File: config.mk
export PLATFORM = ihp-sg13g2
export DESIGN_NAME = ram_arbiter
export DESIGN_NICKNAME = d
export VERILOG_FILES = /design/src/rtl/ram_arb_pkg.sv /design/src/rtl/ram_arb_pick.sv /design/src/rtl/ram_arbiter.sv
export SDC_FILE = /design/constraint.sdc
export NUM_CORES = 1
export LEC_CHECK = 0
export BUFFER_PORTS_ARGS = -buffer_cell sg13g2_buf_2
export CORE_MARGIN = 22
export CORE_UTILIZATION = 35
export CTS_BUF_LIST = sg13g2_buf_4
export DETAILED_ROUTE_END_ITERATION = 8
export GPL_TIMING_DRIVEN = 0
export SYNTH_ARGS = -nofsm -noshare
export SYNTH_HDL_FRONTEND = slang
export SYNTH_HIERARCHICAL = 1
export SYNTH_SLANG_ARGS = --single-unit
File: constraint.sdc
create_clock -name clk -period 0.95 [get_ports clk]
set_input_delay 0.19 -clock clk [delete_from_list [all_inputs] [get_ports clk]]
set_output_delay 0.19 -clock clk [all_outputs]
set_load 0.03 [all_outputs]
File: src/rtl/ram_arb_pkg.sv
// ram_arb_pkg
// Shared definitions for the two-port Ram arbiter:
//   - arb_state_t : FSM state encoding (IDLE, ACCESS, DONE)
//   - AW_DEF/DW_DEF : default address/data widths of the 16x8 Ram
//   - PORT_A/PORT_B : requester ids used for grants and the RR pointer
package ram_arb_pkg;

  localparam int AW_DEF = 4;
  localparam int DW_DEF = 8;

  localparam logic PORT_A = 1'b0;
  localparam logic PORT_B = 1'b1;

  typedef enum logic [1:0] {
    IDLE   = 2'b00,
    ACCESS = 2'b01,
    DONE   = 2'b10
  } arb_state_t;

endpackage

File: src/rtl/ram_arb_pick.sv
// ram_arb_pick
// Combinational winner selection between the two requesters.
// Build option: RAM_ARB_RR_EN selects round-robin on conflict; otherwise
// port A always wins a conflict and last_served is ignored.
// Ports:
//   a_req, b_req  in  pending requests from port A / port B
//   last_served   in  id of the port granted most recently
//   grant_valid   out at least one request is pending
//   grant_id      out id of the winning port (PORT_A/PORT_B)
module ram_arb_pick
  import ram_arb_pkg::*;
(
  input  logic a_req,
  input  logic b_req,
  input  logic last_served,
  output logic grant_valid,
  output logic grant_id
);

  // A lone request is granted directly; only a conflict consults the policy.
  always_comb begin
    grant_valid = a_req | b_req;
    grant_id    = PORT_A;
`ifdef RAM_ARB_RR_EN
    if (a_req && b_req) begin
      grant_id = (last_served == PORT_A) ? PORT_B : PORT_A;
    end else if (b_req) begin
      grant_id = PORT_B;
    end
`else
    if (!a_req && b_req) begin
      grant_id = PORT_B;
    end
`endif
  end

`ifndef RAM_ARB_RR_EN
  // Fixed priority has no use for the pointer.
  logic w_unusedLastServed;
  assign w_unusedLastServed = last_served;
`endif

endmodule

File: src/rtl/ram_arbiter.sv
// ram_arbiter
// Serialises read/write requests from two requesters (A = CPU datapath,
// B = loader/DMA) onto one single-port Ram (sync write, comb read).
// Each access takes IDLE -> ACCESS -> DONE, acking the winner in DONE.
// Build option: RAM_ARB_RR_EN enables round-robin arbitration on conflict
// (default: fixed A priority, no pointer register).
// Ports:
//   clk, reset (sync, active-low)
//   a_req/a_we/a_addr/a_wdata in, a_ack/a_rdata out   port A
//   b_req/b_we/b_addr/b_wdata in, b_ack/b_rdata out   port B
//   MemWrite/MemRead/Address/WriteData out, MemData_out in   Ram side
//   busy out   high whenever the FSM is not IDLE
module ram_arbiter
  import ram_arb_pkg::*;
#(
  parameter int AW = AW_DEF,
  parameter int DW = DW_DEF
) (
  input  logic          clk,
  input  logic          reset,
  input  logic          a_req,
  input  logic          a_we,
  input  logic [AW-1:0] a_addr,
  input  logic [DW-1:0] a_wdata,
  output logic          a_ack,
  output logic [DW-1:0] a_rdata,
  input  logic          b_req,
  input  logic          b_we,
  input  logic [AW-1:0] b_addr,
  input  logic [DW-1:0] b_wdata,
  output logic          b_ack,
  output logic [DW-1:0] b_rdata,
  output logic          MemWrite,
  output logic          MemRead,
  output logic [AW-1:0] Address,
  output logic [DW-1:0] WriteData,
  input  logic [DW-1:0] MemData_out,
  output logic          busy
);

  arb_state_t    r_state;
  arb_state_t    w_nextState;
  logic          r_winner;
  logic          r_memWrite;
  logic          r_memRead;
  logic [AW-1:0] r_address;
  logic [DW-1:0] r_writeData;
  logic          r_aAck;
  logic          r_bAck;
  logic [DW-1:0] r_aRdata;
  logic [DW-1:0] r_bRdata;
  logic          w_lastServed;
  logic          w_grantValid;
  logic          w_grantId;

`ifdef RAM_ARB_RR_EN
  logic r_lastServed;
  assign w_lastServed = r_lastServed;
`else
  assign w_lastServed = PORT_B;
`endif

  ram_arb_pick u_pick (
    .a_req       (a_req),
    .b_req       (b_req),
    .last_served (w_lastServed),
    .grant_valid (w_grantValid),
    .grant_id    (w_grantId)
  );

  // State register.
  always_ff @(posedge clk) begin
    if (!reset) begin
      r_state <= IDLE;
    end else begin
      r_state <= w_nextState;
    end
  end

  // Next state: arbitrate only from IDLE; DONE always returns to IDLE so
  // requesters get one edge to drop or replace their request.
  always_comb begin
    w_nextState = r_state;
    unique case (r_state)
      IDLE:    if (w_grantValid) w_nextState = ACCESS;
      ACCESS:  w_nextState = DONE;
      DONE:    w_nextState = IDLE;
      default: w_nextState = IDLE;
    endcase
  end

  // Command, ack and read-data registers. Reset aborts any access in
  // flight without an ack and clears both rdata registers.
  always_ff @(posedge clk) begin
    if (!reset) begin
      r_winner    <= PORT_A;
      r_memWrite  <= 1'b0;
      r_memRead   <= 1'b0;
      r_address   <= '0;
      r_writeData <= '0;
      r_aAck      <= 1'b0;
      r_bAck      <= 1'b0;
      r_aRdata    <= '0;
      r_bRdata    <= '0;
`ifdef RAM_ARB_RR_EN
      r_lastServed <= PORT_B;
`endif
    end else begin
      unique case (r_state)
        IDLE: begin
          r_aAck <= 1'b0;
          r_bAck <= 1'b0;
          if (w_grantValid) begin
            r_winner <= w_grantId;
            if (w_grantId == PORT_B) begin
              r_memWrite  <= b_we;
              r_memRead   <= ~b_we;
              r_address   <= b_addr;
              r_writeData <= b_wdata;
            end else begin
              r_memWrite  <= a_we;
              r_memRead   <= ~a_we;
              r_address   <= a_addr;
              r_writeData <= a_wdata;
            end
`ifdef RAM_ARB_RR_EN
            r_lastServed <= w_grantId;
`endif
          end
        end
        ACCESS: begin
          r_memWrite <= 1'b0;
          r_memRead  <= 1'b0;
          if (r_memRead) begin
            if (r_winner == PORT_A) begin
              r_aRdata <= MemData_out;
            end else begin
              r_bRdata <= MemData_out;
            end
          end
          r_aAck <= (r_winner == PORT_A);
          r_bAck <= (r_winner == PORT_B);
        end
        DONE: begin
          r_aAck <= 1'b0;
          r_bAck <= 1'b0;
        end
        default: begin
          r_aAck <= 1'b0;
          r_bAck <= 1'b0;
        end
      endcase
    end
  end

  // Write strobe is gated by reset so the Ram never commits while reset is low.
  assign MemWrite  = r_memWrite & reset;
  assign MemRead   = r_memRead;
  assign Address   = r_address;
  assign WriteData = r_writeData;
  assign a_ack     = r_aAck;
  assign b_ack     = r_bAck;
  assign a_rdata   = r_aRdata;
  assign b_rdata   = r_bRdata;
  assign busy      = (r_state != IDLE);

endmodule

# Yosys cells after proc, flatten, opt, wreduce, memory -nomap -nowiden
# Cells that the tools add are included.
# word_totals
ff_bits	35
latch_bits	0
mem_bits_rw	0
mem_bits_ro	0
wordCells	38
n_memories	0
# classes
addsub	0
n_mul	0
div	0
n_lt_le_gt_ge	0
eq_ne	2
shifts	0
n_mux	11
bitwise	5
reduce_logical	10
# ops
cell	count
$mux 8	1
$reduce_and 2->1	3
$reduce_and 3->1	2
$mux 1	5
$mux 4	1
$pmux 1 s2	2
$pmux 2 s2	1
$reduce_bool 2->1	2
$not 1->1	3
$eq 2x1->1 const B	1
$logic_not 2->1	1
$mux 2	1
$ne 2x1->1 const B	1
$and 1x1->1	1
$logic_and 1x1->1	1
$logic_not 1->1	1
$or 1x1->1	1

# Depth between registers and ports, before layout
# Gate-level depths: netlist (run 1).
# depth
word_depth	6
ltp_mapped	6
mapped_depth_nobuf	4

# Modules after synthesis
# The synthesis (run 1) kept the hierarchy.
# by_module_without_submodules
module	instances	cells_per_inst	area_each_um2
ram_arbiter	1	176	3137.1
ram_arb_pick	1	2	18.1

# Worst setup path before layout (run 1)
# No wires, ideal clock.
# synth_timing
kind	reg-to-reg
start	reg r_memRead (netlist: MemRead)
end	reg r_aRdata[0] (netlist: a_rdata[0])
setup_ns	0.122
t_arrival_ns	0.766
required_time_ns	0.828
slack_ns	0.062
stages_incl_launch_ff	5
path_buffers	1
synth_period_minus_slack_ns	0.888
cell_sequence	dfrbpq_1 > nor2b_1 > and2_1 > buf_2 > mux2_1
# synth_between
elab_chain_cells	1
# synth_lines
item	line_no	rtl
start, declared	ram_arbiter.sv:45	logic r_memRead;
start signal, assigned	ram_arbiter.sv:117	r_memRead <= ~b_we;
start signal, assigned	ram_arbiter.sv:122	r_memRead <= ~a_we;
$reduce_and 3->1 (no line)	-	
end signal, assigned	ram_arbiter.sv:136	r_aRdata <= MemData_out;
end, declared	ram_arbiter.sv:50	logic [DW-1:0] r_aRdata;
# Every way passes these cells.
# A chain may end at the register's enable or synchronous reset.

# Worst setup path after layout (run 1)
# layout_timing
start	reg r_state[0]
end	reg r_writeData[6] (netlist: WriteData[6])
# layout_between
elab_chain_cells	2
# layout_lines
item	line_no	rtl
start, declared	ram_arbiter.sv:41	arb_state_t r_state;
start signal, assigned	ram_arbiter.sv:76	r_state <= w_nextState;
$logic_not 2->1	ram_arbiter.sv:109	unique case (r_state)
$reduce_and 2->1 (no line)	-	
end signal, assigned	ram_arbiter.sv:119	r_writeData <= b_wdata;
end signal, assigned	ram_arbiter.sv:124	r_writeData <= a_wdata;
end, declared	ram_arbiter.sv:47	logic [DW-1:0] r_writeData;
# Every way passes these cells.

==> run_results.csv, run 1 <==
group,metric,value,unit
setup_path,critPathKind,"reg2reg",
placed_design,placement.io_buffers,69,
timing,clock_skew,0.003669,ns
timing,grt_setup_unrepaired,"true",
die,fp.dieW,138.9,um
synth,sequential_to_total_area_share_from_yosys_stat,0.5434,
timing,slew_headroom,0.9254,
die,floorplan.die_area,19310,um^2
power,clockPowerShare,0.225,
route,post_detailed_route_wirelength_per_cell,24.10,um
die,row_count,24,
layout,insertedDiodeCount,0,
synth,ff_latch_count_synth,35,
clock_network,cts.clk_slew.worst_paths,0.04,ns
synth,synth_cell_type_count,19,
clock_network,insertion_delay_to_the_later_sink_of_the_worst_skew_pair,0.22,ns
route,first_pass_iters,4,
global_route,grt_overflow,0,
status,run_status,"complete, no violations",
clock_network,cts_made_buffers,9,
layout,final_layout_size_suffix_gt1_frac,0.3077,
layout,ff_latch_area,1718,um^2
die,core_area,8578,um^2
power,cell_internal_pwr,2.627,mW
global_route,number_of_global_route_vias_before_repair,1687,
setup_path,crit_path_start_kind,"flip-flop",
timing,timing.hold.ws,0.1804,ns
setup_path,worst_setup_path_end_kind,"flip-flop",
run,max-cap-violations,0,
global_route,global_route.usage.total,0.05463,
clock_network,clock_tree.root_cell,"buf_4",
layout,final_core_util,0.5137,
setup_path,cp_max_fo,4,
layout,multi_input_comb_area,1312,um^2
synth,ys_warns,4,
power,power.net_switching,614.0,uW
power,part_of_the_total_power_dissipated_in_combinational_logic,0.127,
timing,min_period,0.9388,ns
setup_path,worstPathArrival,1.03,ns
die,die_height,138.9,um
timing,final.period_utilization,0.9882,
timing,number_of_max_fanout_violations_in_the_final_report,0,
layout,nFillCells,505,
route,detailroute.via_count,1503,
route,metal3RoutedLength,3287,um
clock_network,clockBufferDepth,2,
die,initial_utilization,0.3678,
setup_path,worstPathRequired,1.04,ns
placed_design,globalplace.congestion,0.5466,
power,design_power_total,3.241,mW
route,metal4_wirelength,7,um
power,pwr-share-seq,0.648,
route,wirelength,7519,um
clock_network,ctsHtreeMaxLevel,3,
synth,post_synthesis_area_per_instance,17.73,um^2
route,route.antenna.remaining_nets,0,
timing,report.final.setup_viol,0,
power,cell_area_power_density,735.4,nW/um^2
layout,syn2layout_area_growth,39.68,%
timing,worst_slew_pin_slew,0.1872,ns
clock_network,postCtsHoldBufs,0,
global_route,grt_start_max_net_pins,9,
placed_design,hpwlAfterDp,5758,um
route,routedLengthmetal2,4223,um
global_route,grt_first_pass_wirelength,11320,um
min_path,worst_min_delay_path_class,"in2reg",
layout,finish.net_count,347,
route,drt-initial-drc-count,83,
route,drc,0,
die,tap_cells,0,
route,via_per_inst,4.817,
power,max-vdd-ir-drop,4.873,mV
power,p_leak,285.6,nW
clock_network,clock_sink_count,35,
timing,fmax,1.065,GHz
global_route,initial_antenna_violation_count,0,
clock_network,tritoncts,"done",
synth,synthCells,178,
synth,netlist_area,3155,um^2
die,io-pin-count,71,
timing,slew_violations,0,
power,swShare,0.1894,
timing,timing.final.hold_violations,0,
per-stage QoR:
stage / cells / TNS (ns) / worst slack, ns / area, um^2
detailed placement: 291 / -5.052 / -0.3942 / 4101
floorplan: 212 / 0 / 0.06179 / 3402
global route: 312 / -0.1049 / -0.02260 / 4407
CTS: 312 / 0 / 0.001527 / 4371
global placement: 281 / -1.939 / -0.1691 / 4028
finish: 312 / 0 / 0.01119 / 4407
layer usage:
layer / vias to the layer above / track usage / part of all wire
Metal1: 844 / - / -
Metal2: 655 / 0.1385 / 0.56
Metal3: 4 / 0.08631 / 0.44
Metal4: 0 / 0 / 0.00093
Metal5: - / 0 / 0
cell families after synthesis:
group,count (synthesis),synth area share
multiplexers,16,0.09201
buffers and inverters,17,0.04140
flip-flops,35,0.5434
AO/OA/AOI/OAI,42,0.1357
other,1,0.002300
AND/OR/NAND/NOR,67,0.1852
flip-flops by register name, indices dropped and copies added, names as in the netlist:
signal and flops:
MemRead 1, b_rdata 8, a_rdata 8, b_ack 1, r_memWrite 1, r_winner 1, r_state 2, WriteData 8
a_ack 1, Address 4
area by class of cell:
type                    instances  area share
plain buffers                  14     0.03294
clock buffers                   9     0.02964
clock inverters                 5    0.006175
inverters                       3    0.004940
multi-input cells             125      0.2977
flip-flops and latches         35      0.3899
tie cells                      35     0.05764
repair buffers                 86      0.1811
layout by cell type, fill, tap and decap left out, types with 3 or more instances in the layout:
cell type,Yosys,layout
a21oi_1,15,14
mux2_1,16,16
buf_8,0,3
dfrbpq_1,35,33
o21ai_1,14,14
buf_4,1,14
buf_1,10,19
inv_1,3,7
tiehi,1,35
nand2_1,14,14
nor2b_1,17,16
buf_2,3,73
and2_1,28,28
a21o_1,13,13
critical path, stage by stage, from the launching register on:
cell and delay, ns:
dfrbpq_2 0.20, nor2_2 0.10, buf_2 0.11, nand3_1 0.10, buf_4 0.11, buf_1 0.09, o21ai_1 0.10
what timing repair did:
item	in CTS	in global routing
pin swaps	2	7
gates resized for setup	17	9
setup buffers	7	1
endpoints found under the setup margin	16	27
synth_stat cells (all sizes together):
cell / number / area (um^2)
mux2: 16 / 290.3
dfrbpq: 35 / 1715
or2: 2 / 18.14
inv: 3 / 16.33
a21oi: 15 / 136.1
nand2b: 1 / 9.072
a21o: 13 / 165.1
nand4: 1 / 10.89
nor2b: 17 / 154.2
and2: 28 / 254.0
nand2: 14 / 101.6
nor2: 2 / 18.14
nand3: 2 / 18.14
o21ai: 14 / 127.0
tiehi: 1 / 7.258
buf: 14 / 114.3
power groups by stage:
stage / logic [mW] / clock network [mW] / registers (mW)
floorplan: 0.156 / 0 / 2.17
global placement: 0.346 / 0 / 2.12
detailed placement: 0.364 / 0 / 2.12
CTS: 0.403 / 0.748 / 2.10
global route: 0.448 / 0.821 / 2.10
finish: 0.412 / 0.728 / 2.10
final timing paths:
check | start | to | slack, ns | cells after the start
worst max-delay path | r_state[0] | WriteData[6] | 0.01 | 6
worst min-delay path | b_wdata[3] | WriteData[3] | 0.18 | 3
worst max register to register | r_state[0] | WriteData[6] | 0.01 | 6
worst min register to register | r_winner | a_ack | 0.30 | 1
No activity file was read; power rests on OpenSTA's default activity.
==> run 2: changes to the inputs <==
--- a/config.mk
+++ b/config.mk
@@ -5,6 +5,7 @@
 export SDC_FILE = /design/constraint.sdc
 export NUM_CORES = 1
 export LEC_CHECK = 0
+export ABC_AREA = 1
 export BUFFER_PORTS_ARGS = -buffer_cell sg13g2_buf_2
 export CORE_MARGIN = 22
 export CORE_UTILIZATION = 35
==> run_results.csv, run 2 <==
group,metric,value,unit
clock_network,tritoncts,"done",
synth,synth_cell_type_count,19,
die,tap_cells,0,
synth,ys_warns,4,
clock_network,postCtsHoldBufs,0,
route,first_pass_iters,4,
setup_path,worstPathArrival,1.02,ns
synth,netlist_area,3467,um^2
run,max-cap-violations,0,
placed_design,placement.io_buffers,70,
synth,post-synth-top-count-cell,"dfrbpq_1",
setup_path,worstPathRequired,1.06,ns
setup_path,cp.buffers_inverters,4,
die,core_area,9765,um^2
power,max-vdd-ir-drop,10.45,mV
setup_path,cp_max_fo,8,
placed_design,globalplace.congestion,0.5644,
power,cell_area_power_density,716.4,nW/um^2
clock_network,ctsHtreeMaxLevel,3,
timing,clock_skew,0.004494,ns
route,route.antenna.remaining_nets,0,
layout,multi_input_comb_area,1419,um^2
layout,syn2layout_area_growth,37.83,%
route,post_detailed_route_wirelength_per_cell,20.93,um
synth,synthCells,228,
route,drt-initial-drc-count,88,
placed_design,place_ws,-0.3159,ns
global_route,grt_start_max_net_pins,9,
setup_path,worst_path_largest_cell_delay,0.21,ns
timing,min_period,0.9078,ns
layout,nFillCells,599,
global_route,grt_overflow,0,
timing,setup-tns-final,0,ns
timing,fmax,1.102,GHz
global_route,grt_first_pass_wirelength,11510,um
synth,ff_latch_count_synth,35,
layout,ff_latch_area,1718,um^2
setup_path,worst_path_max_delay_cell,"dfrbpq_2",
timing,slew_headroom,0.9325,
setup_path,critPathKind,"reg2reg",
die,row_count,26,
placed_design,postPlaceCellArea,4451,um^2
route,via_per_inst,4.792,
synth,synthTopCellsByArea,"dfrbpq_1 (49%), nand2_1 (7.1%), nand2b_2 (6.7%), nor2b_2 (6.2%), nor2_1 (5.7%)",
min_path,worst_min_delay_path_class,"in2reg",
route,detailroute.via_count,1749,
clock_network,insertion_delay_to_the_later_sink_of_the_worst_skew_pair,0.22,ns
die,fp.dieW,143.5,um
synth,synth.top_cell.area_share,0.4945,
clock_network,clockBufferDepth,2,
synth,synth.top_cells.by_count,"dfrbpq_1 (35), nand2_1 (34), nor2_1 (27), inv_1 (26), nor2b_2 (17)",
die,die_height,143.5,um
route,drc,0,
synth,post_synthesis_area_per_instance,15.21,um^2
timing,timing.hold.ws,0.2262,ns
timing,timing.final.hold_violations,0,
synth,postSynth.topFlopCell,"dfrbpq_1",
layout,layout.cells.most_common,"buf_2",
setup_path,worst_path_dominant_cell_family,"buffers and inverters",
layout,final_core_util,0.4894,
timing,number_of_max_fanout_violations_in_the_final_report,0,
clock_network,cts_made_buffers,9,
timing,final.period_utilization,0.9556,
setup_path,ff2ff_setup_slack,0.04,ns
global_route,number_of_global_route_vias_before_repair,1861,
die,io-pin-count,71,
power,p_leak,338.1,nW
setup_path,crit_path_start_kind,"flip-flop",
setup_path,cpMostUsedCell,"buf_8",
route,wirelength,7640,um
timing,slew_violations,0,
global_route,initial_antenna_violation_count,0,
die,initial_utilization,0.3551,
timing,timing.final.ws_setup,0.04221,ns
synth,sequential_to_total_area_share_from_yosys_stat,0.4945,
die,floorplan.die_area,20600,um^2
layout,post_layout_instance_area,4779,um^2
synth,synth_top_cell_by_area,"dfrbpq_1",
setup_path,cp_cell_sequence,"inv_4 -> nor2_2 -> buf_8 -> buf_8 -> buf_4 -> nand4_1 -> nand2_1 -> nor2b_2",
clock_network,cts.clk_slew.worst_paths,0.04,ns
layout,finish.net_count,400,
timing,report.final.setup_viol,0,
setup_path,worst_setup_path_end_kind,"flip-flop",
timing,worst_slew_pin_slew,0.1692,ns
clock_network,clock_tree.root_cell,"buf_4",
layout,final_layout_size_suffix_gt1_frac,0.4027,
global_route,global_route.usage.total,0.05298,
clock_network,clock_sink_count,35,
layout,insertedDiodeCount,0,
layout,layout.cells.most_common_list,"buf_2 (78), tiehi (35), nand2_1 (34)",
status,run_status,"complete, no violations",
placed_design,hpwlAfterDp,6293,um
## run 2: tightest hold or removal path: stages
cell     delay, ns
buf_2         0.06
buf_2         0.08
nand2_1       0.05
nor2b_2       0.03
## run 2: kinds of logic (layout without fill, tap and decap cells)
kind of cell	Yosys count	count (layout)	synth area share
and+or+nand+nor	132	132	0.3668
AOI/OAI and AO/OA	15	15	0.03925
other	1	35	0.002093
buffers and inverters	45	148	0.09733
DFF	35	35	0.4945
## run 2: metrics by stage
step                      power, mW  instances
after detailed placement      2.669        346
after CTS                     3.411        361
after global placement        2.640        332
after global routing          3.585        365
final                         3.424        365
after floorplan               2.471        262
## run 2: layout make-up
cell class / instances / share of cell area
Clock inverter: 5 / 0.005695
Tie cell: 35 / 0.05315
Multi-Input combinational cell: 147 / 0.2969
Sequential cell: 35 / 0.3595
Inverter: 31 / 0.03872
Timing Repair Buffer: 89 / 0.1788
Buffer: 14 / 0.03986
Clock buffer: 9 / 0.02733
## run 2: worst paths after layout
check | from | endpoint | cells after the start
min reg2reg | Address[3] | Address[3] | 2
max | r_state[0] | a_rdata[7] | 8
max reg2reg | r_state[0] | a_rdata[7] | 8
min | reset | b_rdata[3] | 4
## run 2: timing repair
item | 4_1_cts | 5_1_grt
resized for setup | 12 | 16
pin swaps | 1 | 2
setup buffers | 1 | 4
endpoints found under the setup margin | 29 | 24
## run 2: report_power, final
part / switching, mW / internal, mW / total (mW)
clock network: 0.355 / 0.362 / 0.717
logic: 0.316 / 0.258 / 0.575
registers: 0.0272 / 2.10 / 2.13
## run 2: routing by layer
metal   wire length (um)  track usage  up-vias
Metal2              3686       0.1193      750
Metal4                77            0        0
Metal3              3876      0.09515       17
Metal5                 0            0        -
Metal1                 -            -      982
